This design was run with modified .lib files in place of the original ASAP7 PDK's. Gate delays, capacitances and power were changed (see the excerpt below), so these are not the results of the original ASAP7. The PDK's .lef, .gds and wire RC files are unchanged.

==> src/rtl/spike_rate_encoder_pkg.sv <==
// Shared types and helpers for the rate-coded spike encoder: LFSR taps,
// encoder state encoding, a constant clog2 and the per-lane seed rule.
package spike_rate_encoder_pkg;

  // Galois right-shift taps for x^16+x^14+x^13+x^11+1 (maximal length 65535).
  localparam logic [15:0] LFSR16_TAPS = 16'hB400;

  typedef enum logic [1:0] {
    ST_IDLE   = 2'd0,
    ST_ENCODE = 2'd1,
    ST_REST   = 2'd2
  } enc_state_t;

  // Ceiling log2, usable in parameter expressions; clog2(1) = 0.
  function automatic int clog2(input int value);
    int result;
    int v;
    result = 0;
    v = value - 1;
    while (v > 0) begin
      result = result + 1;
      v = v >> 1;
    end
    return result;
  endfunction

  // Lane i starts from base ^ (i+1); an all-zero seed would lock the LFSR, so it becomes 1.
  function automatic logic [15:0] lane_seed(input logic [15:0] base, input int lane);
    logic [15:0] s;
    s = base ^ 16'(lane + 1);
    if (s == 16'h0000) begin
      s = 16'h0001;
    end
    return s;
  endfunction

  // One Galois step: shift right, fold the taps in when the bit shifted out was 1.
  function automatic logic [15:0] lfsr16_next(input logic [15:0] s);
    logic [15:0] n;
    n = {1'b0, s[15:1]};
    if (s[0]) begin
      n = n ^ LFSR16_TAPS;
    end
    return n;
  endfunction

endpackage

==> src/rtl/spike_rate_encoder_if.sv <==
// Sample-in / spikes-out bundle between a pixel source and the encoder.
// The master side offers samples and watches the spike lanes; the slave is the encoder.
interface spike_rate_encoder_if #(
  parameter int NUM_INPUTS  = 4,
  parameter int PIXEL_WIDTH = 8
);

  logic [NUM_INPUTS*PIXEL_WIDTH-1:0] pixel_data;
  logic                              pixel_valid;
  logic                              pixel_ready;
  logic [NUM_INPUTS-1:0]             spike_out;
  logic                              busy;
  logic                              window_done;

  modport master (
    output pixel_data,
    output pixel_valid,
    input  pixel_ready,
    input  spike_out,
    input  busy,
    input  window_done
  );

  modport slave (
    input  pixel_data,
    input  pixel_valid,
    output pixel_ready,
    output spike_out,
    output busy,
    output window_done
  );

endinterface

==> src/rtl/spike_rate_encoder_lfsr16.sv <==
// 16-bit Galois LFSR that steps only when enabled and reloads its seed on reset.
// Only the low OUT_WIDTH bits are exported since that is all the comparator needs.
module spike_rate_encoder_lfsr16
  import spike_rate_encoder_pkg::*;
#(
  parameter logic [15:0] SEED      = 16'h0001,
  parameter int          OUT_WIDTH = 16
) (
  input  logic                 clk,
  input  logic                 rst,
  input  logic                 en,
  output logic [OUT_WIDTH-1:0] value
);

  localparam logic [15:0] INIT = (SEED == 16'h0000) ? 16'h0001 : SEED;

  logic [15:0] state;

  // Advance one Galois step per enabled cycle; hold otherwise so the sequence resumes where it left off.
  always_ff @(posedge clk or posedge rst) begin
    if (rst) begin
      state <= INIT;
    end else if (en) begin
      state <= lfsr16_next(state);
    end
  end

  assign value = state[OUT_WIDTH-1:0];

endmodule

==> src/rtl/spike_rate_encoder.sv <==
// Rate encoder: latches one sample of NUM_INPUTS pixels, then for WINDOW timesteps
// fires lane i with probability pix_i / 2^PIXEL_WIDTH using a private LFSR per lane,
// then stays silent for REST_CYCLES timesteps before accepting the next sample.
module spike_rate_encoder
  import spike_rate_encoder_pkg::*;
#(
  parameter int          NUM_INPUTS  = 4,
  parameter int          PIXEL_WIDTH = 8,
  parameter int          WINDOW      = 255,
  parameter int          REST_CYCLES = 5,
  parameter logic [15:0] SEED        = 16'hACE1
) (
  input logic                 clk,
  input logic                 rst,
  spike_rate_encoder_if.slave bus
);

  localparam int STEP_W = clog2(WINDOW + 1);
  localparam int REST_W = (REST_CYCLES > 0) ? clog2(REST_CYCLES + 1) : 1;
  localparam logic [STEP_W-1:0] LAST_STEP = STEP_W'(WINDOW - 1);
  localparam logic [REST_W-1:0] LAST_REST = REST_W'((REST_CYCLES > 0) ? (REST_CYCLES - 1) : 0);
  localparam logic [PIXEL_WIDTH-1:0] PIX_MAX = {PIXEL_WIDTH{1'b1}};

  if ((PIXEL_WIDTH < 1) || (PIXEL_WIDTH > 16)) begin : g_bad_pixel_width
    $error("spike_rate_encoder: PIXEL_WIDTH must be in 1..16");
  end

  if (WINDOW < 1) begin : g_bad_window
    $error("spike_rate_encoder: WINDOW must be at least 1");
  end

  enc_state_t state;
  enc_state_t state_next;

  logic [STEP_W-1:0] step;
  logic [REST_W-1:0] rest_cnt;

  logic [NUM_INPUTS*PIXEL_WIDTH-1:0] pix_reg;
  logic [NUM_INPUTS*PIXEL_WIDTH-1:0] pix_sel;
  logic [PIXEL_WIDTH-1:0]            pix_lane;
  logic [PIXEL_WIDTH-1:0]            lfsr_rnd [NUM_INPUTS];

  logic [NUM_INPUTS-1:0] spike_next;
  logic [NUM_INPUTS-1:0] spike_reg;

  logic accept;
  logic enc_next;
  logic last_step;
  logic last_rest;
  logic ready_int;
  logic busy_int;
  logic done_int;

  assign last_step = (step == LAST_STEP);
  assign last_rest = (rest_cnt == LAST_REST);

  // State register; reset returns to IDLE immediately, discarding any partial window.
  always_ff @(posedge clk or posedge rst) begin
    if (rst) begin
      state <= ST_IDLE;
    end else begin
      state <= state_next;
    end
  end

  // Next state plus status outputs; enc_next marks edges that load a spike cycle and step the LFSRs.
  always_comb begin
    state_next = state;
    ready_int  = 1'b0;
    busy_int   = 1'b0;
    done_int   = 1'b0;
    accept     = 1'b0;
    enc_next   = 1'b0;
    case (state)
      ST_IDLE: begin
        ready_int = 1'b1;
        if (bus.pixel_valid) begin
          accept     = 1'b1;
          enc_next   = 1'b1;
          state_next = ST_ENCODE;
        end
      end
      ST_ENCODE: begin
        busy_int = 1'b1;
        if (last_step) begin
          done_int   = 1'b1;
          state_next = (REST_CYCLES == 0) ? ST_IDLE : ST_REST;
        end else begin
          enc_next = 1'b1;
        end
      end
      ST_REST: begin
        busy_int = 1'b1;
        if (last_rest) begin
          state_next = ST_IDLE;
        end
      end
      default: begin
        state_next = ST_IDLE;
      end
    endcase
  end

  // Step counter names the current ENCODE timestep and is zero whenever not encoding.
  always_ff @(posedge clk or posedge rst) begin
    if (rst) begin
      step <= '0;
    end else if ((state == ST_ENCODE) && !last_step) begin
      step <= step + STEP_W'(1);
    end else begin
      step <= '0;
    end
  end

  // Rest counter times the silent gap; unused when REST_CYCLES is zero.
  always_ff @(posedge clk or posedge rst) begin
    if (rst) begin
      rest_cnt <= '0;
    end else if ((state == ST_REST) && !last_rest) begin
      rest_cnt <= rest_cnt + REST_W'(1);
    end else begin
      rest_cnt <= '0;
    end
  end

  // Capture the sample at the accepting edge so the source may change data right after.
  always_ff @(posedge clk or posedge rst) begin
    if (rst) begin
      pix_reg <= '0;
    end else if (accept) begin
      pix_reg <= bus.pixel_data;
    end
  end

  // Per-lane comparator for the spike cycle being loaded; the accepting edge uses live data since pix_reg is not loaded yet.
  always_comb begin
    pix_sel    = accept ? bus.pixel_data : pix_reg;
    pix_lane   = '0;
    spike_next = '0;
    for (int i = 0; i < NUM_INPUTS; i++) begin
      pix_lane = pix_sel[i*PIXEL_WIDTH +: PIXEL_WIDTH];
      if (enc_next) begin
        spike_next[i] = (pix_lane == PIX_MAX) ? 1'b1 : (lfsr_rnd[i] < pix_lane);
      end
    end
  end

  // Spike lanes come straight from flops so the network sees clean, glitch-free inputs.
  always_ff @(posedge clk or posedge rst) begin
    if (rst) begin
      spike_reg <= '0;
    end else begin
      spike_reg <= spike_next;
    end
  end

  for (genvar g = 0; g < NUM_INPUTS; g++) begin : g_lane
    spike_rate_encoder_lfsr16 #(
      .SEED      (lane_seed(SEED, g)),
      .OUT_WIDTH (PIXEL_WIDTH)
    ) u_lfsr (
      .clk   (clk),
      .rst   (rst),
      .en    (enc_next),
      .value (lfsr_rnd[g])
    );
  end

  assign bus.pixel_ready = ready_int;
  assign bus.busy        = busy_int;
  assign bus.window_done = done_int;
  assign bus.spike_out   = spike_reg;

endmodule

==> src/flat_wrapper.sv <==
// flat-port wrapper written by rule: the top's interface ports become plain ports
module spike_rate_encoder_flat import spike_rate_encoder_pkg::*;
#(
  parameter int          NUM_INPUTS  = 4,
  parameter int          PIXEL_WIDTH = 8,
  parameter int          WINDOW      = 255,
  parameter int          REST_CYCLES = 5,
  parameter logic [15:0] SEED        = 16'hACE1
)
  (clk, rst, bus_pixel_data, bus_pixel_valid, bus_pixel_ready, bus_spike_out, bus_busy, bus_window_done);
  spike_rate_encoder_if #(.NUM_INPUTS(NUM_INPUTS), .PIXEL_WIDTH(PIXEL_WIDTH)) bus_i ();
  input logic clk;
  input logic rst;
  input wire logic [$bits(bus_i.pixel_data)-1:0] bus_pixel_data;
  input wire logic [$bits(bus_i.pixel_valid)-1:0] bus_pixel_valid;
  output wire logic [$bits(bus_i.pixel_ready)-1:0] bus_pixel_ready;
  output wire logic [$bits(bus_i.spike_out)-1:0] bus_spike_out;
  output wire logic [$bits(bus_i.busy)-1:0] bus_busy;
  output wire logic [$bits(bus_i.window_done)-1:0] bus_window_done;
  assign bus_i.pixel_data = bus_pixel_data;
  assign bus_i.pixel_valid = bus_pixel_valid;
  assign bus_pixel_ready = bus_i.pixel_ready;
  assign bus_spike_out = bus_i.spike_out;
  assign bus_busy = bus_i.busy;
  assign bus_window_done = bus_i.window_done;
  spike_rate_encoder #(.NUM_INPUTS(NUM_INPUTS), .PIXEL_WIDTH(PIXEL_WIDTH), .WINDOW(WINDOW), .REST_CYCLES(REST_CYCLES), .SEED(SEED)) u_core (.clk(clk), .rst(rst), .bus(bus_i));
endmodule
==> config.mk <==
export PLATFORM = asap7
export DESIGN_NAME = spike_rate_encoder_flat
export DESIGN_NICKNAME = d
export VERILOG_FILES = /design/src/rtl/spike_rate_encoder_pkg.sv /design/src/rtl/spike_rate_encoder_if.sv /design/src/rtl/spike_rate_encoder_lfsr16.sv /design/src/rtl/spike_rate_encoder.sv /design/src/flat_wrapper.sv
export SDC_FILE = /design/constraint.sdc
export NUM_CORES = 1
export LEC_CHECK = 0
export BUFFER_PORTS_ARGS = -buffer_cell BUFx2_ASAP7_75t_R
export CAP_MARGIN = 20
export CORE_ASPECT_RATIO = 0.5
export CORE_MARGIN = 3
export CORE_UTILIZATION = 55
export CORNER = TC
export DETAILED_ROUTE_END_ITERATION = 16
export PLACE_DENSITY = 0.75
export SYNTH_ARGS = -nofsm -noshare
export SYNTH_HDL_FRONTEND = slang
export SYNTH_HIERARCHICAL = 1
export SYNTH_MINIMUM_KEEP_SIZE = 0
export SYNTH_SLANG_ARGS = --single-unit
export TC_NLDM_LIB_FILES = /design/modified/asap7sc7p5t_AO_RVT_TT_nldm_211120.lib /design/modified/asap7sc7p5t_INVBUF_RVT_TT_nldm_220122.lib /design/modified/asap7sc7p5t_OA_RVT_TT_nldm_211120.lib /design/modified/asap7sc7p5t_SIMPLE_RVT_TT_nldm_211120.lib /design/modified/asap7sc7p5t_SEQ_RVT_TT_nldm_220123.lib
export TNS_END_PERCENT = 30
==> constraint.sdc <==
# times in ps, capacitances in fF
create_clock -name clk -period 260 [get_ports clk]
set_input_delay 26 -clock clk [delete_from_list [all_inputs] [get_ports clk]]
set_output_delay 26 -clock clk [all_outputs]
set_load 2 [all_outputs]
==> asap7_excerpts/config.mk <==
# Excerpt of asap7/config.mk
# A value set with ?= is a default, which the design's own settings replace.
export DONT_USE_CELLS          = *x1p*_ASAP7* *xp*_ASAP7*
export DONT_USE_CELLS          += SDF* ICG*
export IO_PLACER_H             ?= M4
export IO_PLACER_V             ?= M5
export MIN_ROUTING_LAYER       ?= M2
export MIN_CLK_ROUTING_LAYER   ?= M4
export MAX_ROUTING_LAYER       ?= M7
==> asap7_excerpts/tech.lef <==
# Excerpt of asap7/lef/asap7_tech_1x_201209.lef
LAYER M1
  TYPE ROUTING ;
  DIRECTION VERTICAL ;
  PITCH 0.036 ;
  WIDTH 0.018 ;
END M1
LAYER M2
  TYPE ROUTING ;
  DIRECTION HORIZONTAL ;
  WIDTH 0.018 ;
  PITCH 0.045 0.036 ;
END M2
LAYER M3
  TYPE ROUTING ;
  DIRECTION VERTICAL ;
  PITCH 0.036 ;
  WIDTH 0.018 ;
END M3
LAYER M4
  TYPE ROUTING ;
  DIRECTION HORIZONTAL ;
  PITCH 0.048 ;
  WIDTH 0.024 ;
END M4
LAYER M5
  TYPE ROUTING ;
  DIRECTION VERTICAL ;
  PITCH 0.048 ;
  WIDTH 0.024 ;
END M5
LAYER M6
  TYPE ROUTING ;
  DIRECTION HORIZONTAL ;
  PITCH 0.064 ;
  WIDTH 0.032 ;
END M6
LAYER M7
  TYPE ROUTING ;
  DIRECTION VERTICAL ;
  PITCH 0.064 ;
  WIDTH 0.032 ;
  TYPE ROUTING ;
  DIRECTION VERTICAL ;
END M7
# Excerpt of asap7/lef/asap7sc7p5t_28_R_1x_220121a.lef
SITE asap7sc7p5t
  CLASS CORE ;
  SIZE 0.054 BY 0.270 ;
END asap7sc7p5t
==> asap7_excerpts/setRC.tcl <==
# Excerpt of asap7/setRC.tcl
# kohm/um and fF/um, for estimates until the routed wires are extracted.
set_layer_rc -layer M2 -resistance 4.62311E-02 -capacitance 1.84542E-01
set_layer_rc -layer M3 -resistance 3.63251E-02 -capacitance 1.53955E-01
set_layer_rc -layer M4 -resistance 2.03083E-02 -capacitance 1.89434E-01
set_layer_rc -layer M5 -resistance 1.93005E-02 -capacitance 1.71593E-01
set_layer_rc -layer M6 -resistance 1.18619E-02 -capacitance 1.76146E-01
set_layer_rc -layer M7 -resistance 1.25311E-02 -capacitance 1.47030E-01
set_wire_rc -signal -resistance 3.23151E-02 -capacitance 1.73323E-01
set_wire_rc -clock -resistance 5.13971E-02 -capacitance 1.44549E-01
==> asap7_excerpts/modified/cells.lib <==
/* modified .lib (not the original values) */
/* Excerpt of the modified library that the flow read. It holds, for a selection of cell families,
   the type with the most total area after synthesis of the first run. It also covers part of the
   worst setup path after layout of the first run. Delay tables are given for some arcs of that
   path, cut to the rows and columns near its slews and loads. Where several tables fit an arc's
   edges, the slowest sets its delay; tables that set no delay on this path are left out. Further
   tables are examples, with their first few index points only. All files have the units and
   conditions of the first. Everything else is left out. */
/* /design/modified/asap7sc7p5t_AO_RVT_TT_nldm_211120.lib (modified) */
library (asap7sc7p5t_AO_RVT_TT_nldm_211120) {
  delay_model : table_lookup;
  capacitive_load_unit (1,ff);
  leakage_power_unit : "1pW";
  time_unit : "1ps";
  voltage_unit : "1V";
  nom_voltage : 0.7;
  lu_table_template (delay_template_7x7_x1) {
    variable_1 : input_net_transition;
    variable_2 : total_output_net_capacitance;
  }
  cell (AOI21x1_ASAP7_75t_R) {
    area : 0.11664;
    leakage_power () {
      value : 66.0187;
    }
    pin (Y) {
      direction : output;
      function : "(!A1 * !B) + (!A2 * !B)";
      max_capacitance : 23.04;
      timing () {
        related_pin : "A1";
        timing_sense : negative_unate;
        timing_type : combinational;
        cell_rise (delay_template_7x7_x1) {
          index_1 ("5, 10, 20");
          index_2 ("0.36, 0.72");
          values ( \
            "5.34559, 6.34529", \
            "6.16155, 7.15176", \
            "7.37899, 8.57103" \
          );
        }
      }
    }
    pin (A1) {
      direction : input;
      capacitance : 1.22377;
    }
    pin (A2) {
      direction : input;
      capacitance : 1.05962;
    }
    pin (B) {
      direction : input;
      capacitance : 1.24781;
    }
  }
}
/* /design/modified/asap7sc7p5t_INVBUF_RVT_TT_nldm_220122.lib (modified) */
library (asap7sc7p5t_INVBUF_RVT_TT_nldm_211120) {
  lu_table_template (delay_template_7x7_x1) {
    variable_1 : input_net_transition;
    variable_2 : total_output_net_capacitance;
  }
  cell (BUFx2_ASAP7_75t_R) {
    area : 0.0729;
    pin (Y) {
      direction : output;
      function : "A";
      max_capacitance : 92.16;
      timing () {
        related_pin : "A";
        timing_sense : positive_unate;
        timing_type : combinational;
        cell_rise (delay_template_7x7_x1) {
          index_1 ("10, 20, 40");
          index_2 ("1.44, 2.88, 5.76");
          values ( \
            "17.4231, 20.4454, 26.1104", \
            "20.4311, 23.4738, 29.0123", \
            "25.4188, 28.5568, 34.1531" \
          );
        }
      }
    }
    pin (A) {
      direction : input;
      capacitance : 0.641135;
    }
  }
  cell (BUFx6f_ASAP7_75t_R) {
    area : 0.1458;
    leakage_power () {
      value : 216.914;
    }
    pin (Y) {
      direction : output;
      function : "A";
      max_capacitance : 184.32;
      timing () {
        related_pin : "A";
        timing_sense : positive_unate;
        timing_type : combinational;
        cell_fall (delay_template_7x7_x1) {
          index_1 ("20, 40");
          index_2 ("11.52, 23.04");
          values ( \
            "25.067, 31.236", \
            "30.8209, 37.0406" \
          );
        }
      }
    }
    pin (A) {
      direction : input;
      capacitance : 1.44344;
    }
  }
  cell (INVx1_ASAP7_75t_R) {
    area : 0.04374;
    leakage_power () {
      value : 32.23;
    }
    pin (Y) {
      direction : output;
      function : "!A";
      max_capacitance : 46.08;
      timing () {
        related_pin : "A";
        timing_sense : negative_unate;
        timing_type : combinational;
        cell_rise (delay_template_7x7_x1) {
          index_1 ("5, 10, 20");
          index_2 ("0.72, 1.44, 2.88");
          values ( \
            "7.32158, 10.4317, 16.51", \
            "9.22132, 12.3129, 18.3517", \
            "12.2888, 16.1847, 22.4345" \
          );
        }
      }
    }
    pin (A) {
      direction : input;
      capacitance : 0.694319;
    }
  }
}
/* /design/modified/asap7sc7p5t_OA_RVT_TT_nldm_211120.lib (modified) */
library (asap7sc7p5t_OA_RVT_TT_nldm_211120) {
  lu_table_template (delay_template_7x7_x1) {
    variable_1 : input_net_transition;
    variable_2 : total_output_net_capacitance;
  }
  power_lut_template (power_template_7x7_x1) {
    variable_1 : input_transition_time;
    variable_2 : total_output_net_capacitance;
  }
  cell (OA21x2_ASAP7_75t_R) {
    area : 0.10206;
    leakage_power () {
      value : 147.592;
    }
    pin (Y) {
      direction : output;
      function : "(A1 * B) + (A2 * B)";
      max_capacitance : 92.16;
      timing () {
        related_pin : "A1";
        timing_sense : positive_unate;
        timing_type : combinational;
        cell_rise (delay_template_7x7_x1) {
          index_1 ("5, 10");
          index_2 ("1.44, 2.88, 5.76");
          values ( \
            "14.0934, 16.5575, 20.8344", \
            "15.1096, 17.572, 21.8436" \
          );
        }
      }
      internal_power () {
        related_pin : "B";
        when : "(!A1 * A2)";
        rise_power (power_template_7x7_x1) {
          index_1 ("5, 10, 20");
          index_2 ("1.44, 2.88");
          values ( \
            "0.161334, 0.16913", \
            "0.157895, 0.165456", \
            "0.154008, 0.157508" \
          );
        }
      }
    }
    pin (A1) {
      direction : input;
      capacitance : 0.587965;
    }
    pin (A2) {
      direction : input;
      capacitance : 0.619984;
    }
    pin (B) {
      direction : input;
      capacitance : 0.607013;
    }
  }
}
/* /design/modified/asap7sc7p5t_SIMPLE_RVT_TT_nldm_211120.lib (modified) */
library (asap7sc7p5t_SIMPLE_RVT_TT_nldm_211120) {
  lu_table_template (delay_template_7x7_x1) {
    variable_1 : input_net_transition;
    variable_2 : total_output_net_capacitance;
  }
  power_lut_template (power_template_7x7_x1) {
    variable_1 : input_transition_time;
    variable_2 : total_output_net_capacitance;
  }
  cell (AND4x1_ASAP7_75t_R) {
    area : 0.10206;
    leakage_power () {
      value : 88.4427;
    }
    pin (Y) {
      direction : output;
      function : "(A * B * C * D)";
      max_capacitance : 46.08;
      timing () {
        related_pin : "A";
        timing_sense : positive_unate;
        timing_type : combinational;
        cell_rise (delay_template_7x7_x1) {
          index_1 ("5, 10, 20");
          index_2 ("0.72, 1.44");
          values ( \
            "16.9064, 19.5544", \
            "17.631, 20.3017", \
            "19.3085, 21.9537" \
          );
        }
      }
    }
    pin (A) {
      direction : input;
      capacitance : 0.713544;
    }
    pin (B) {
      direction : input;
      capacitance : 0.663025;
    }
    pin (C) {
      direction : input;
      capacitance : 0.659165;
    }
    pin (D) {
      direction : input;
      capacitance : 0.681335;
    }
  }
  cell (MAJx2_ASAP7_75t_R) {
    area : 0.13122;
    leakage_power () {
      value : 114.052;
    }
    pin (Y) {
      direction : output;
      function : "(A * B) + (A * C) + (B * C)";
      max_capacitance : 92.16;
      timing () {
        related_pin : "A";
        timing_sense : positive_unate;
        timing_type : combinational;
        cell_rise (delay_template_7x7_x1) {
          index_1 ("5, 10, 20");
          index_2 ("1.44, 2.88, 5.76");
          values ( \
            "17.8813, 21.0543, 26.4418", \
            "19.0985, 22.2652, 27.6524", \
            "21.7676, 24.9219, 30.3085" \
          );
        }
      }
    }
    pin (A) {
      direction : input;
      capacitance : 0.519928;
    }
    pin (B) {
      direction : input;
      capacitance : 0.981108;
    }
    pin (C) {
      direction : input;
      capacitance : 0.834339;
    }
  }
  cell (NAND2x1_ASAP7_75t_R) {
    area : 0.08748;
    leakage_power () {
      value : 43.793;
    }
    pin (Y) {
      direction : output;
      function : "(!A) + (!B)";
      max_capacitance : 46.08;
      timing () {
        related_pin : "A";
        timing_sense : negative_unate;
        timing_type : combinational;
        cell_rise (delay_template_7x7_x1) {
          index_1 ("5, 10");
          index_2 ("0.72, 1.44, 2.88");
          values ( \
            "6.74512, 8.67185, 12.4298", \
            "7.86013, 9.8501, 13.5955" \
          );
        }
      }
      internal_power () {
        related_pin : "B";
        rise_power (power_template_7x7_x1) {
          index_1 ("5, 10, 20");
          index_2 ("0.72, 1.44");
          values ( \
            "0.180322, 0.187495", \
            "0.173228, 0.178848", \
            "0.166211, 0.170487" \
          );
        }
      }
    }
    pin (A) {
      direction : input;
      capacitance : 1.21793;
    }
    pin (B) {
      direction : input;
      capacitance : 1.21811;
    }
  }
  cell (NOR2x1_ASAP7_75t_R) {
    area : 0.08748;
    leakage_power () {
      value : 73.8565;
    }
    pin (Y) {
      direction : output;
      function : "(!A * !B)";
      max_capacitance : 46.08;
      timing () {
        related_pin : "A";
        timing_sense : negative_unate;
        timing_type : combinational;
        cell_rise (delay_template_7x7_x1) {
          index_1 ("5, 10, 20");
          index_2 ("0.72, 1.44");
          values ( \
            "10.4457, 13.6034", \
            "12.138, 15.3206", \
            "14.8248, 18.3663" \
          );
        }
      }
    }
    pin (A) {
      direction : input;
      capacitance : 1.00136;
    }
    pin (B) {
      direction : input;
      capacitance : 1.01718;
    }
  }
  cell (OR3x1_ASAP7_75t_R) {
    area : 0.08748;
    leakage_power () {
      value : 43.4661;
    }
    pin (Y) {
      direction : output;
      function : "(A) + (B) + (C)";
      max_capacitance : 46.08;
      timing () {
        related_pin : "A";
        timing_sense : positive_unate;
        timing_type : combinational;
        cell_rise (delay_template_7x7_x1) {
          index_1 ("5, 10");
          index_2 ("0.72, 1.44");
          values ( \
            "8.38196, 10.3099", \
            "9.43765, 11.362" \
          );
        }
      }
    }
    pin (A) {
      direction : input;
      capacitance : 0.668405;
    }
    pin (B) {
      direction : input;
      capacitance : 0.62496;
    }
    pin (C) {
      direction : input;
      capacitance : 0.625283;
    }
  }
  cell (TIEHIx1_ASAP7_75t_R) {
    area : 0.04374;
    leakage_power () {
      value : 0.508563;
    }
    pin (H) {
      direction : output;
      function : "1";
    }
  }
  cell (XNOR2x1_ASAP7_75t_R) {
    area : 0.17496;
    leakage_power () {
      value : 111.527;
    }
    pin (Y) {
      direction : output;
      function : "(A * B) + (!A * !B)";
      max_capacitance : 46.08;
    }
    pin (A) {
      direction : input;
      capacitance : 1.65632;
    }
    pin (B) {
      direction : input;
      capacitance : 1.65282;
    }
  }
  cell (XOR2x2_ASAP7_75t_R) {
    area : 0.16038;
    pin (Y) {
      direction : output;
      function : "(A * !B) + (!A * B)";
      max_capacitance : 92.16;
      timing () {
        related_pin : "A";
        timing_sense : negative_unate;
        timing_type : combinational;
        when : "B";
        cell_rise (delay_template_7x7_x1) {
          index_1 ("20, 40, 80");
          index_2 ("1.44, 2.88");
          values ( \
            "40.7595, 44.9002", \
            "46.4591, 50.6411", \
            "54.6885, 58.8487" \
          );
        }
      }
    }
    pin (A) {
      direction : input;
      capacitance : 1.00371;
    }
    pin (B) {
      direction : input;
      capacitance : 1.05951;
    }
  }
}
/* /design/modified/asap7sc7p5t_SEQ_RVT_TT_nldm_220123.lib (modified) */
library (asap7sc7p5t_SEQ_RVT_TT_nldm_220123) {
  lu_table_template (delay_template_7x7) {
    variable_1 : input_net_transition;
    variable_2 : total_output_net_capacitance;
  }
  power_lut_template (passive_power_template_7x1) {
    variable_1 : input_transition_time;
  }
  cell (DFFASRHQNx1_ASAP7_75t_R) {
    area : 0.37908;
    leakage_power () {
      value : 227.958;
    }
    pin (QN) {
      direction : output;
      function : "IQN";
      max_capacitance : 46.08;
      timing () {
        related_pin : "CLK";
        timing_sense : non_unate;
        timing_type : rising_edge;
        cell_fall (delay_template_7x7) {
          index_1 ("5, 10, 20, 40");
          index_2 ("5.76, 11.52");
          values ( \
            "50.0001, 63.4012", \
            "51.0722, 64.4763", \
            "53.1574, 66.5626", \
            "56.6738, 70.0885" \
          );
        }
      }
    }
    pin (CLK) {
      direction : input;
      capacitance : 0.50456;
      internal_power () {
        when : "(!D * !RESETN * !SETN * !QN)";
        rise_power (passive_power_template_7x1) {
          index_1 ("5, 10, 20");
          values ( \
            "0.259004, 0.256185, 0.251451" \
          );
        }
      }
    }
    pin (D) {
      direction : input;
      capacitance : 0.61223;
    }
    pin (RESETN) {
      direction : input;
      capacitance : 0.806371;
    }
    pin (SETN) {
      direction : input;
      capacitance : 1.1766;
    }
    ff (IQN,IQNN) {
      clear : "!SETN";
      clocked_on : "CLK";
      next_state : "!D";
      preset : "!RESETN";
    }
  }
}
Results with the modified .lib:
# Word level (Yosys, flattened, before mapping)
# Index checks and enable logic that the tools add are counted.
# totals
ff_bits,113
inputBits,35
out_inout_bits,7
word_cells,64
# classes
add_sub_neg,2
magnitude_cmp,4
n_eq_ne,11
muxes,27
n_bitwise,4
reduce_logical,7
# ops
operator,n
$mux 16,4
$eq 8x8->1 const B,5
$lt 8x8->1,4
$mux 32,1
$not 3->4,4
$mux 1,15
$add 8x1->8 const B,1
$mux 8,1
$mux 2,3
$pmux 2 s3,1
$ne 2x1->1 const B,2
$add 3x1->3 const B,1
$eq 3x3->1 const B,1
$mux 3,1
$reduce_and 3->1,1
$eq 2x1->1 const B,1
$eq 2x2->1 const B,1
$logic_and 1x1->1,2
$logic_not 1->1,2
$logic_not 2->1,1
$ne 2x2->1 const B,1
$pmux 1 s2,1
$reduce_or 2->1,1

# Depth between registers and ports, before layout
# Gate-level depths: netlist of the first run.
# depth
word_depth,6
mapped_depth,9
mapped_depth_nobuf,7

# Modules after synthesis
# The synthesis of the first run kept the hierarchy.
# modules_own_cells
module,n_inst,cells_each,area_each_um2
spike_rate_encoder,1,365,48.887
spike_rate_encoder_lfsr16,4,80,11.329

# Least setup slack after synthesis of the first run
# Ideal clock, no wire load.
# synth_path
kind,register to register
start,register u_core.state[0]
end,register u_core.g_lane[0].u_lfsr.state[0]
arrival_time_ps,226.3
required_time_ps,248.6
setup_slack_ps,22.3
path_stages_with_launch,9
n_path_buf,4
synth_period_minus_slack_ps,237.7
path_cell_list,DFFASRHQNx1 -> BUFx6f -> BUFx6f -> INVx1 -> AND3x1 -> BUFx3 -> OR2x2 -> BUFx2 -> OA21x2
# synth_via
elab_chain_cells,2
elab_cells_between_ends,3
# synth_rtl
item,line_no,rtl
"start, declared",spike_rate_encoder.sv:32,enc_state_t state;
"start signal, assigned",spike_rate_encoder.sv:62,state <= state_next;
$eq 2x1->1 or $logic_not 2->1 (tied branches),spike_rate_encoder.sv:74,case (state)
$pmux 1 s2 (*),spike_rate_encoder.sv:74,
net u_core.enc_next,spike_rate_encoder.sv:47,logic enc_next;
"end signal, assigned",spike_rate_encoder_lfsr16.sv:24,state <= lfsr16_next(state);
"end, declared",spike_rate_encoder_lfsr16.sv:17,logic [15:0] state;
# Mark *: on every way through the listed nets, which the timed path passes. The rest lies on a longest branch.
# A chain may end at the register's enable or synchronous reset.

# Worst setup path in the final report of the first run
# layout_path
start,register u_core.state[0]
end,output bus_busy
# layout_via
elab_chain_cells,3
elab_cells_between_ends,4
# layout_rtl
item,line_no,rtl
$eq 2x2->1 or $eq 2x1->1 (tied branches),spike_rate_encoder.sv:74,
$reduce_or 2->1 (no source line) (*),n/a,
$mux 1 (*),spike_rate_encoder.sv:74,
"end, declared",flat_wrapper.sv:18,output wire logic [$bits(bus_i.busy)-1:0] bus_busy;
# Every way passes the cells marked *; elsewhere a longest branch is shown, timed or not.

# Cells and area after synthesis of the first run, for the excerpt's cell types
# synth_cell_usage
cell_type,n,total_area_um2
DFFASRHQNx1,113,42.836
NAND2x1,79,6.911
OA21x2,64,6.532
INVx1,138,6.036
XNOR2x1,26,4.549
AND4x1,36,3.674
BUFx6f,21,3.062
BUFx2,36,2.624
OR3x1,22,1.925
AOI21x1,12,1.400
MAJx2,8,1.050
XOR2x2,4,0.642
NOR2x1,6,0.525
TIEHIx1,5,0.219
types not in the excerpt (22),115,12.218
all cells,685,94.201

# Cell delays on the worst setup path of the routed design of the first run
# Extracted parasitics: loads include the wires, and delays are computed at the effective capacitance, not at the whole load.
# layout_path_start
kind,register to output
launch_clock_arrival_ps,80.9
# layout_arcs
cell_type,arc,edge_in_out,wire_delay_in_ps,in_slew_ps,fanout,output_load_fF,cell_delay_ps
DFFASRHQNx1,CLK to QN,rise to fall,0.0,13.0,4,5.90,51.9
BUFx6f,A to Y,fall to fall,0.3,36.4,19,15.25,31.2
XOR2x2,A to Y,fall to rise,1.8,22.6,1,0.82,39.7
BUFx2,A to Y,rise to rise,0.1,11.2,1,2.95,20.7
# layout_capture
arrival_time_ps,227.1
required_time_ps,234.0
setup_slack_ps,6.9

Results with the modified .lib:
==> impl_metrics.tcl, run 1 <==
set metrics [dict create \
    cp-endpoint "bus_busy" \
    buffer_ports.inserted 41 \
    hold_fails_final_rpt 0 \
    maxSlewViolCount 0 \
    drt_wl_total_mm 1.605 \
    floorplan.core_area_sq_um 164.6 \
    drv_cap 0 \
    post-route-worst-setup-slack_ps 6.885 \
    clk_transition_reported_paths_ps 13 \
    preCtsSetupSlack_ps 24.05 \
    use_m4_pct 1.342 \
    worst-endpoint-required_ps 234 \
    vias 6200 \
    timing.critical_path.arrival_ps 227 \
    grt_use_m2_pct 11.11 \
    final-instance-count-excl-fill 959 \
    power_report.internal_total_mw 1.557 \
    grt_util_all_layers_pct 5.341 \
    pwr-share-comb_pct 40.8 \
    clockBufferDepth 2 \
    clock_skew_ps 6.917 \
    first_global_vias 5748 \
    floorplan.die_area_sq_um 373.8 \
    run_status "completed" \
    setup_viol 0 \
    detail-route-antenna-nets 0 \
    drt_iter0_markers 104 \
    wl_per_cell_microns 1.674 \
    critical_path.reg2reg.endpoint "u_core/bus.spike_out[2]" \
    crit_path_max_fanout 19 \
    power.ir.vdd_worst_uv 7578 \
    io_pins 42 \
    postSynthRegisterBits 113 \
    worst_pin_slew_ps 154.7 \
    worstSetupStartpoint "u_core/state[0]" \
    timing.max_slew.rel_slack_pct 51.64 \
    r2r_start "u_core/state[1]" \
    worstHoldPathType "in -> async" \
    yosys.cell_types.count 36 \
    timing.reg2reg.setup_slack_ps 14 \
    post_synthesis_instance_total 685 \
    areaGrowthSynthToFinish_pct 15.99 \
    detail_route.first_pass.iterations 2 \
    chain_of_cells_forming_the_critical_path "BUFx6f -> XOR2x2 -> BUFx2" \
    totalPowerFinal_mw 2.502 \
    grt_pass1_wl_mm 2.623 \
    fillerInstances 813 \
    synth_top_area_share_pct 45.47 \
    syn_area_sq_um 94.20 \
    cts_tree "done" \
    rows 33 \
    max_ffs_per_register 64 \
    synth_area_per_cell_sq_um 0.1375 \
    cts-htree-levels 4 \
    slowest_cell_on_the_critical_path "DFFASRHQNx1_ASAP7_75t_R" \
    power.share.clock_pct 21.0 \
    critPathCaptureType "output port" \
    cts_buffers 17 \
    synth_top_flop_cell "DFFASRHQNx1_ASAP7_75t_R" \
    total_switching_power_uw 945.2 \
    clock_latency_ps 84 \
    grt_busiest_layer "M2" \
    antenna_cells 0 \
    ys_async_sr_fraction_pct 100.0 \
    post_route_cells_drive_above_1_share_pct 34.27 \
    highest_clock_rate_ghz 3.951 \
    delay_contributed_by_the_slowest_stage_of_the_critical_path_ps 52 \
    leading_cell_types_by_total_area_after_synthesis "DFFASRHQNx1_ASAP7_75t_R, NAND2x1_ASAP7_75t_R, OA21x2_ASAP7_75t_R" \
    die_width_microns 24.51 \
    ys_warn_count 37 \
    post_layout_minimum_cycle_time_ps 253.1 \
    r2r_cells 9 \
    globalRouteOverflowTotal 0 \
    fp.dieH_microns 15.25 \
    dp_hpwl_mm 1.130 \
    sequentialPowerShare_pct 38.3 \
    drc 0 \
    p_leak_nw 49.75 \
    dp.cells 842 \
    power.switching_fraction_pct 37.77 \
    final_nets 915 \
    power.density_cell_area_nw_per_um2 22900 \
    pin_count_of_the_biggest_net_entering_global_routing 33 \
    final_min_period_over_clock_period_pct 97.35 \
    clock_sink_count 113 \
    place_congestion 0.5495 \
    detail_route.vias_per_cell 6.465 \
    clock_tree.root_cell "BUFx4_ASAP7_75t_R" \
    synth.yosys.seq_area_share_pct 45.47 \
    grt_util_m3_pct 10.72 \
    crit_type "reg -> out" \
    startpoint_class "flip-flop" \
    post-synth-top-area-cell "DFFASRHQNx1_ASAP7_75t_R" \
    initial_core_utilization_pct 57.25 \
]
## critical path, delay by kind of cell, from the launching register on
family | cells | cell delay [ps]
xor gates and xnor gates | 1 | 40
buffers and inverters | 2 | 52
DFF | 1 | 52
## per-layer routing
| metal | vias up | routed length (microns) |
|---|---|---|
| M3 | 359 | 801 |
| M2 | 3414 | 556 |
| M4 | 66 | 130 |
| M5 | 0 | 116 |
| M1 | 2361 | - |
| M7 | - | 0 |
| M6 | 0 | 0 |
## worst min path at each step
stage / start / endpoint / slack, ps
floorplan: bus_pixel_data[9] / u_core/pix_reg[9] / 32
global placement: u_core/g_lane[0].u_lfsr/state[1] / u_core/g_lane[0].u_lfsr/state[0] / 42
detailed placement: u_core/g_lane[2].u_lfsr/state[8] / u_core/g_lane[2].u_lfsr/state[7] / 43
CTS: bus_pixel_valid / u_core/pix_reg[7] / 0.2
global route: rst / u_core/g_lane[3].u_lfsr/state[4] / 3
finish: rst / u_core/g_lane[3].u_lfsr/state[1] / 4
## cell families after synthesis
logic type	count (synthesis)	synth area share, %
adders and majority gates	8	1.114
other	5	0.2322
AOI/OAI and AO/OA	121	13.50
xor gates and xnor gates	33	6.021
DFF	113	45.47
and+or+nand+nor	186	18.26
buffers and inverters	219	15.40
## synth_stat cells, drive strengths merged, types with 3 or more instances
library cell,n
OA211,9
OAI21,5
OA21,64
AND3,10
NOR2,6
BUF,78
DFFASRHQN,113
MAJ,8
XNOR2,29
AO32,3
AO21,24
XOR2,4
OR2,15
NAND2,79
INV,141
OR3,22
AND2,9
AOI21,12
TIEHI,5
AND5,4
AND4,36
## power by group through the flow
stage | Sequential [mW] | Clock (mW) | Combinational [mW]
2_1_floorplan | 0.951 | 0 | 0.996
3_3_place_gp | 0.968 | 0 | 0.958
3_5_place_dp | 0.970 | 0 | 0.975
4_1_cts | 0.960 | 0.528 | 1.01
5_1_grt | 0.972 | 0.547 | 1.07
6_report | 0.957 | 0.525 | 1.02
## layout by cell type (no fill, tap or decap), types with 12 or more instances in the layout
master                   count
XNOR2x1_ASAP7_75t_R         26
NAND2x1_ASAP7_75t_R         79
INVx1_ASAP7_75t_R          136
OR3x1_ASAP7_75t_R           22
OR2x2_ASAP7_75t_R           15
BUFx10_ASAP7_75t_R          19
AND4x1_ASAP7_75t_R          36
AO21x1_ASAP7_75t_R          15
TIEHIx1_ASAP7_75t_R        113
BUFx3_ASAP7_75t_R           18
AOI21x1_ASAP7_75t_R         12
OA21x2_ASAP7_75t_R          64
BUFx2_ASAP7_75t_R          122
DFFASRHQNx1_ASAP7_75t_R    113
## what timing repair did
item | in CTS | in global routing
endpoints found under the hold margin | 80 | 3
hold buffers | 78 | 1
setup buffers | 3 | 3
setup endpoints to repair | 2 | 2
gates resized for setup | 5 | 5
pin swaps | 0 | 2
## per-stage QoR
step / area, sq um / utilization, % / setup TNS [ps] / hold slack [ps]
6_report: 109.3 / 66.40 / 0 / 3.792
5_1_grt: 109.3 / 66.40 / -0.2564 / 3.151
4_1_cts: 108.8 / 66.14 / 0 / 0.1902
3_5_place_dp: 97.67 / 59.36 / 0 / 42.63
3_3_place_gp: 97.67 / 59.36 / 0 / 42.32
2_1_floorplan: 98.93 / - / 0 / 31.89
## final cells by class
class,instances,area (sq um),share of cell area [%]
repair buffers,146,11.56,10.58
well taps,66,1.925,1.761
clock buffers,25,4.549,4.163
clock inverters,7,0.5540,0.5071
multi-input cells,348,36.64,33.53
tie cells,113,4.943,4.524
inverters,141,6.255,5.725
flip-flops and latches,113,42.84,39.20
Power figures use the tool's default switching activity.
==> run 2, diff against run 1 <==
REMOVE_ABC_BUFFERS = 1   (was not set)
Results with the modified .lib:
==> impl_metrics.tcl, run 2 (same netlist as run 1, synthesis figures left out) <==
set metrics [dict create \
    run_status "completed" \
    grt_util_all_layers_pct 5.504 \
    clock_skew_ps 5.671 \
    dp_hpwl_mm 1.195 \
    die_width_microns 24.51 \
    crit_path_max_fanout 4 \
    post_layout_minimum_cycle_time_ps 250.9 \
    startpoint_class "flip-flop" \
    pin_count_of_the_biggest_net_entering_global_routing 32 \
    drt_iter0_markers 161 \
    detail_route.first_pass.iterations 3 \
    vias 6190 \
    areaGrowthSynthToFinish_pct 16.55 \
    worst-endpoint-required_ps 234 \
    worst_pin_slew_ps 166.4 \
    clock_latency_ps 82 \
    max_ffs_per_register 64 \
    grt_setup_unrepaired "no" \
    first_global_vias 5705 \
    post_route_cells_drive_above_1_share_pct 34.38 \
    dp.cells 847 \
    final_nets 918 \
    preCtsSetupSlack_ps 27.58 \
    holdWs_ps 5.139 \
    final-instance-count-excl-fill 962 \
    clock_sink_count 113 \
    layout.cells.most_common "INVx1_ASAP7_75t_R" \
    critPathCaptureType "output port" \
    clockBufferDepth 2 \
    cts_tree "done" \
    route.layer.m2.wl_microns 608 \
    grt_pass1_wl_mm 2.710 \
    setup_viol 0 \
    route.m3.wl_microns 820 \
    power.density_cell_area_nw_per_um2 23140 \
    tns_ps 0 \
    area.sequential_sq_um 42.84 \
    cts-htree-levels 4 \
    highest_clock_rate_ghz 3.986 \
    drv_cap 0 \
    worstHoldPathType "in -> async" \
    clk_transition_reported_paths_ps 13 \
    detail_route.vias_per_cell 6.435 \
    timing.critical_path.arrival_ps 225 \
    initial_core_utilization_pct 57.25 \
    m4WireLength_microns 148 \
    chain_of_cells_forming_the_critical_path "OR3x1 -> OR4x1 -> OR3x1 -> INVx1 -> BUFx3" \
    io_pins 42 \
    drc 0 \
    most-common-layout-cells "INVx1_ASAP7_75t_R, BUFx2_ASAP7_75t_R, DFFASRHQNx1_ASAP7_75t_R, TIEHIx1_ASAP7_75t_R, NAND2x1_ASAP7_75t_R" \
    rows 33 \
    drt_wl_total_mm 1.673 \
    delay_contributed_by_the_slowest_stage_of_the_critical_path_ps 45 \
    clock_tree.root_cell "BUFx4_ASAP7_75t_R" \
    fillerInstances 819 \
    cts_buffers 17 \
    floorplan.core_area_sq_um 164.6 \
    antenna_cells 0 \
    slowest_cell_on_the_critical_path "DFFASRHQNx1_ASAP7_75t_R" \
    hold_fails_final_rpt 0 \
    maxSlewViolCount 0 \
    floorplan.die_area_sq_um 373.8 \
    multi_input_area_sq_um 36.64 \
    final_min_period_over_clock_period_pct 96.50 \
    post-route-worst-setup-slack_ps 9.091 \
    layout.core_utilization_pct 66.72 \
    timing.max_slew.rel_slack_pct 48.00 \
    place_congestion 0.5630 \
    fp.dieH_microns 15.25 \
    detail-route-antenna-nets 0 \
    cp_common_cell "OR3x1_ASAP7_75t_R" \
    crit_type "reg -> out" \
    buffer_ports.inserted 41 \
    power.ir.vdd_worst_uv 6862 \
    globalRouteOverflowTotal 0 \
    wl_per_cell_microns 1.739 \
    p_leak_nw 50.30 \
]
## run 2: final timing paths
kind | slack, ps | depth (start not counted) | to | start
setup reg to reg | 15 | 8 | u_core/bus.spike_out[1] | u_core/state[0]
min in group clk | 8 | 6 | u_core/pix_reg[17] | bus_pixel_data[17]
setup / recovery | 9 | 5 | bus_window_done | u_core/step[1]
max in group asynchronous | 153 | 4 | u_core/g_lane[0].u_lfsr/state[0] | rst
hold reg to reg | 38 | 2 | u_core/g_lane[2].u_lfsr/state[3] | u_core/g_lane[2].u_lfsr/state[4]
hold / removal | 5 | 3 | u_core/pix_reg[20] | rst
## run 2: layout make-up
type | instances | share of cell area [%]
tie cells | 113 | 4.502
well taps | 66 | 1.753
clock buffers | 22 | 4.183
repair buffers | 149 | 10.76
flip-flops and latches | 113 | 39.02
clock inverters | 10 | 0.7304
inverters | 141 | 5.684
multi-input cells | 348 | 33.37
## run 2: power breakdown
part           leakage (nW)  internal, mW  switching, mW
Clock                  4.22         0.297          0.258
Sequential             15.8         0.775          0.182
Combinational          30.2         0.505          0.523
Total                  50.3          1.58          0.963
## run 2: what timing repair did
action / 4_1_cts / 5_1_grt
pin swaps: 0 / 1
hold buffers: 73 / 0
setup buffers: 1 / 8
gates cloned: 0 / 1
gates resized for setup: 4 / 1
endpoints found under the hold margin: 84 / 0
setup endpoints to repair: 2 / 2
## run 2: worst max-delay path: cells and delay by family (launching register included)
family / cells / cell delay, ps
DFF: 1 / 45
and+or+nand+nor: 3 / 69
buffers and inverters: 2 / 29
## run 2: metrics by stage
stage / power [mW] / cell area (sq um)
6_report: 2.540 / 109.8
3_3_place_gp: 1.932 / 98.11
4_1_cts: 2.530 / 109.0
2_1_floorplan: 1.827 / 90.64
5_1_grt: 2.636 / 109.8
3_5_place_dp: 1.951 / 98.11
## run 2: per-layer routing
| metal | vias up | GRT usage [%] |
|---|---|---|
| M1 | 2358 | - |
| M2 | 3415 | 12.39 |
| M3 | 363 | 10.73 |
| M4 | 52 | 1.249 |
| M5 | 2 | 2.521 |
| M6 | 0 | 0 |
| M7 | - | 0 |
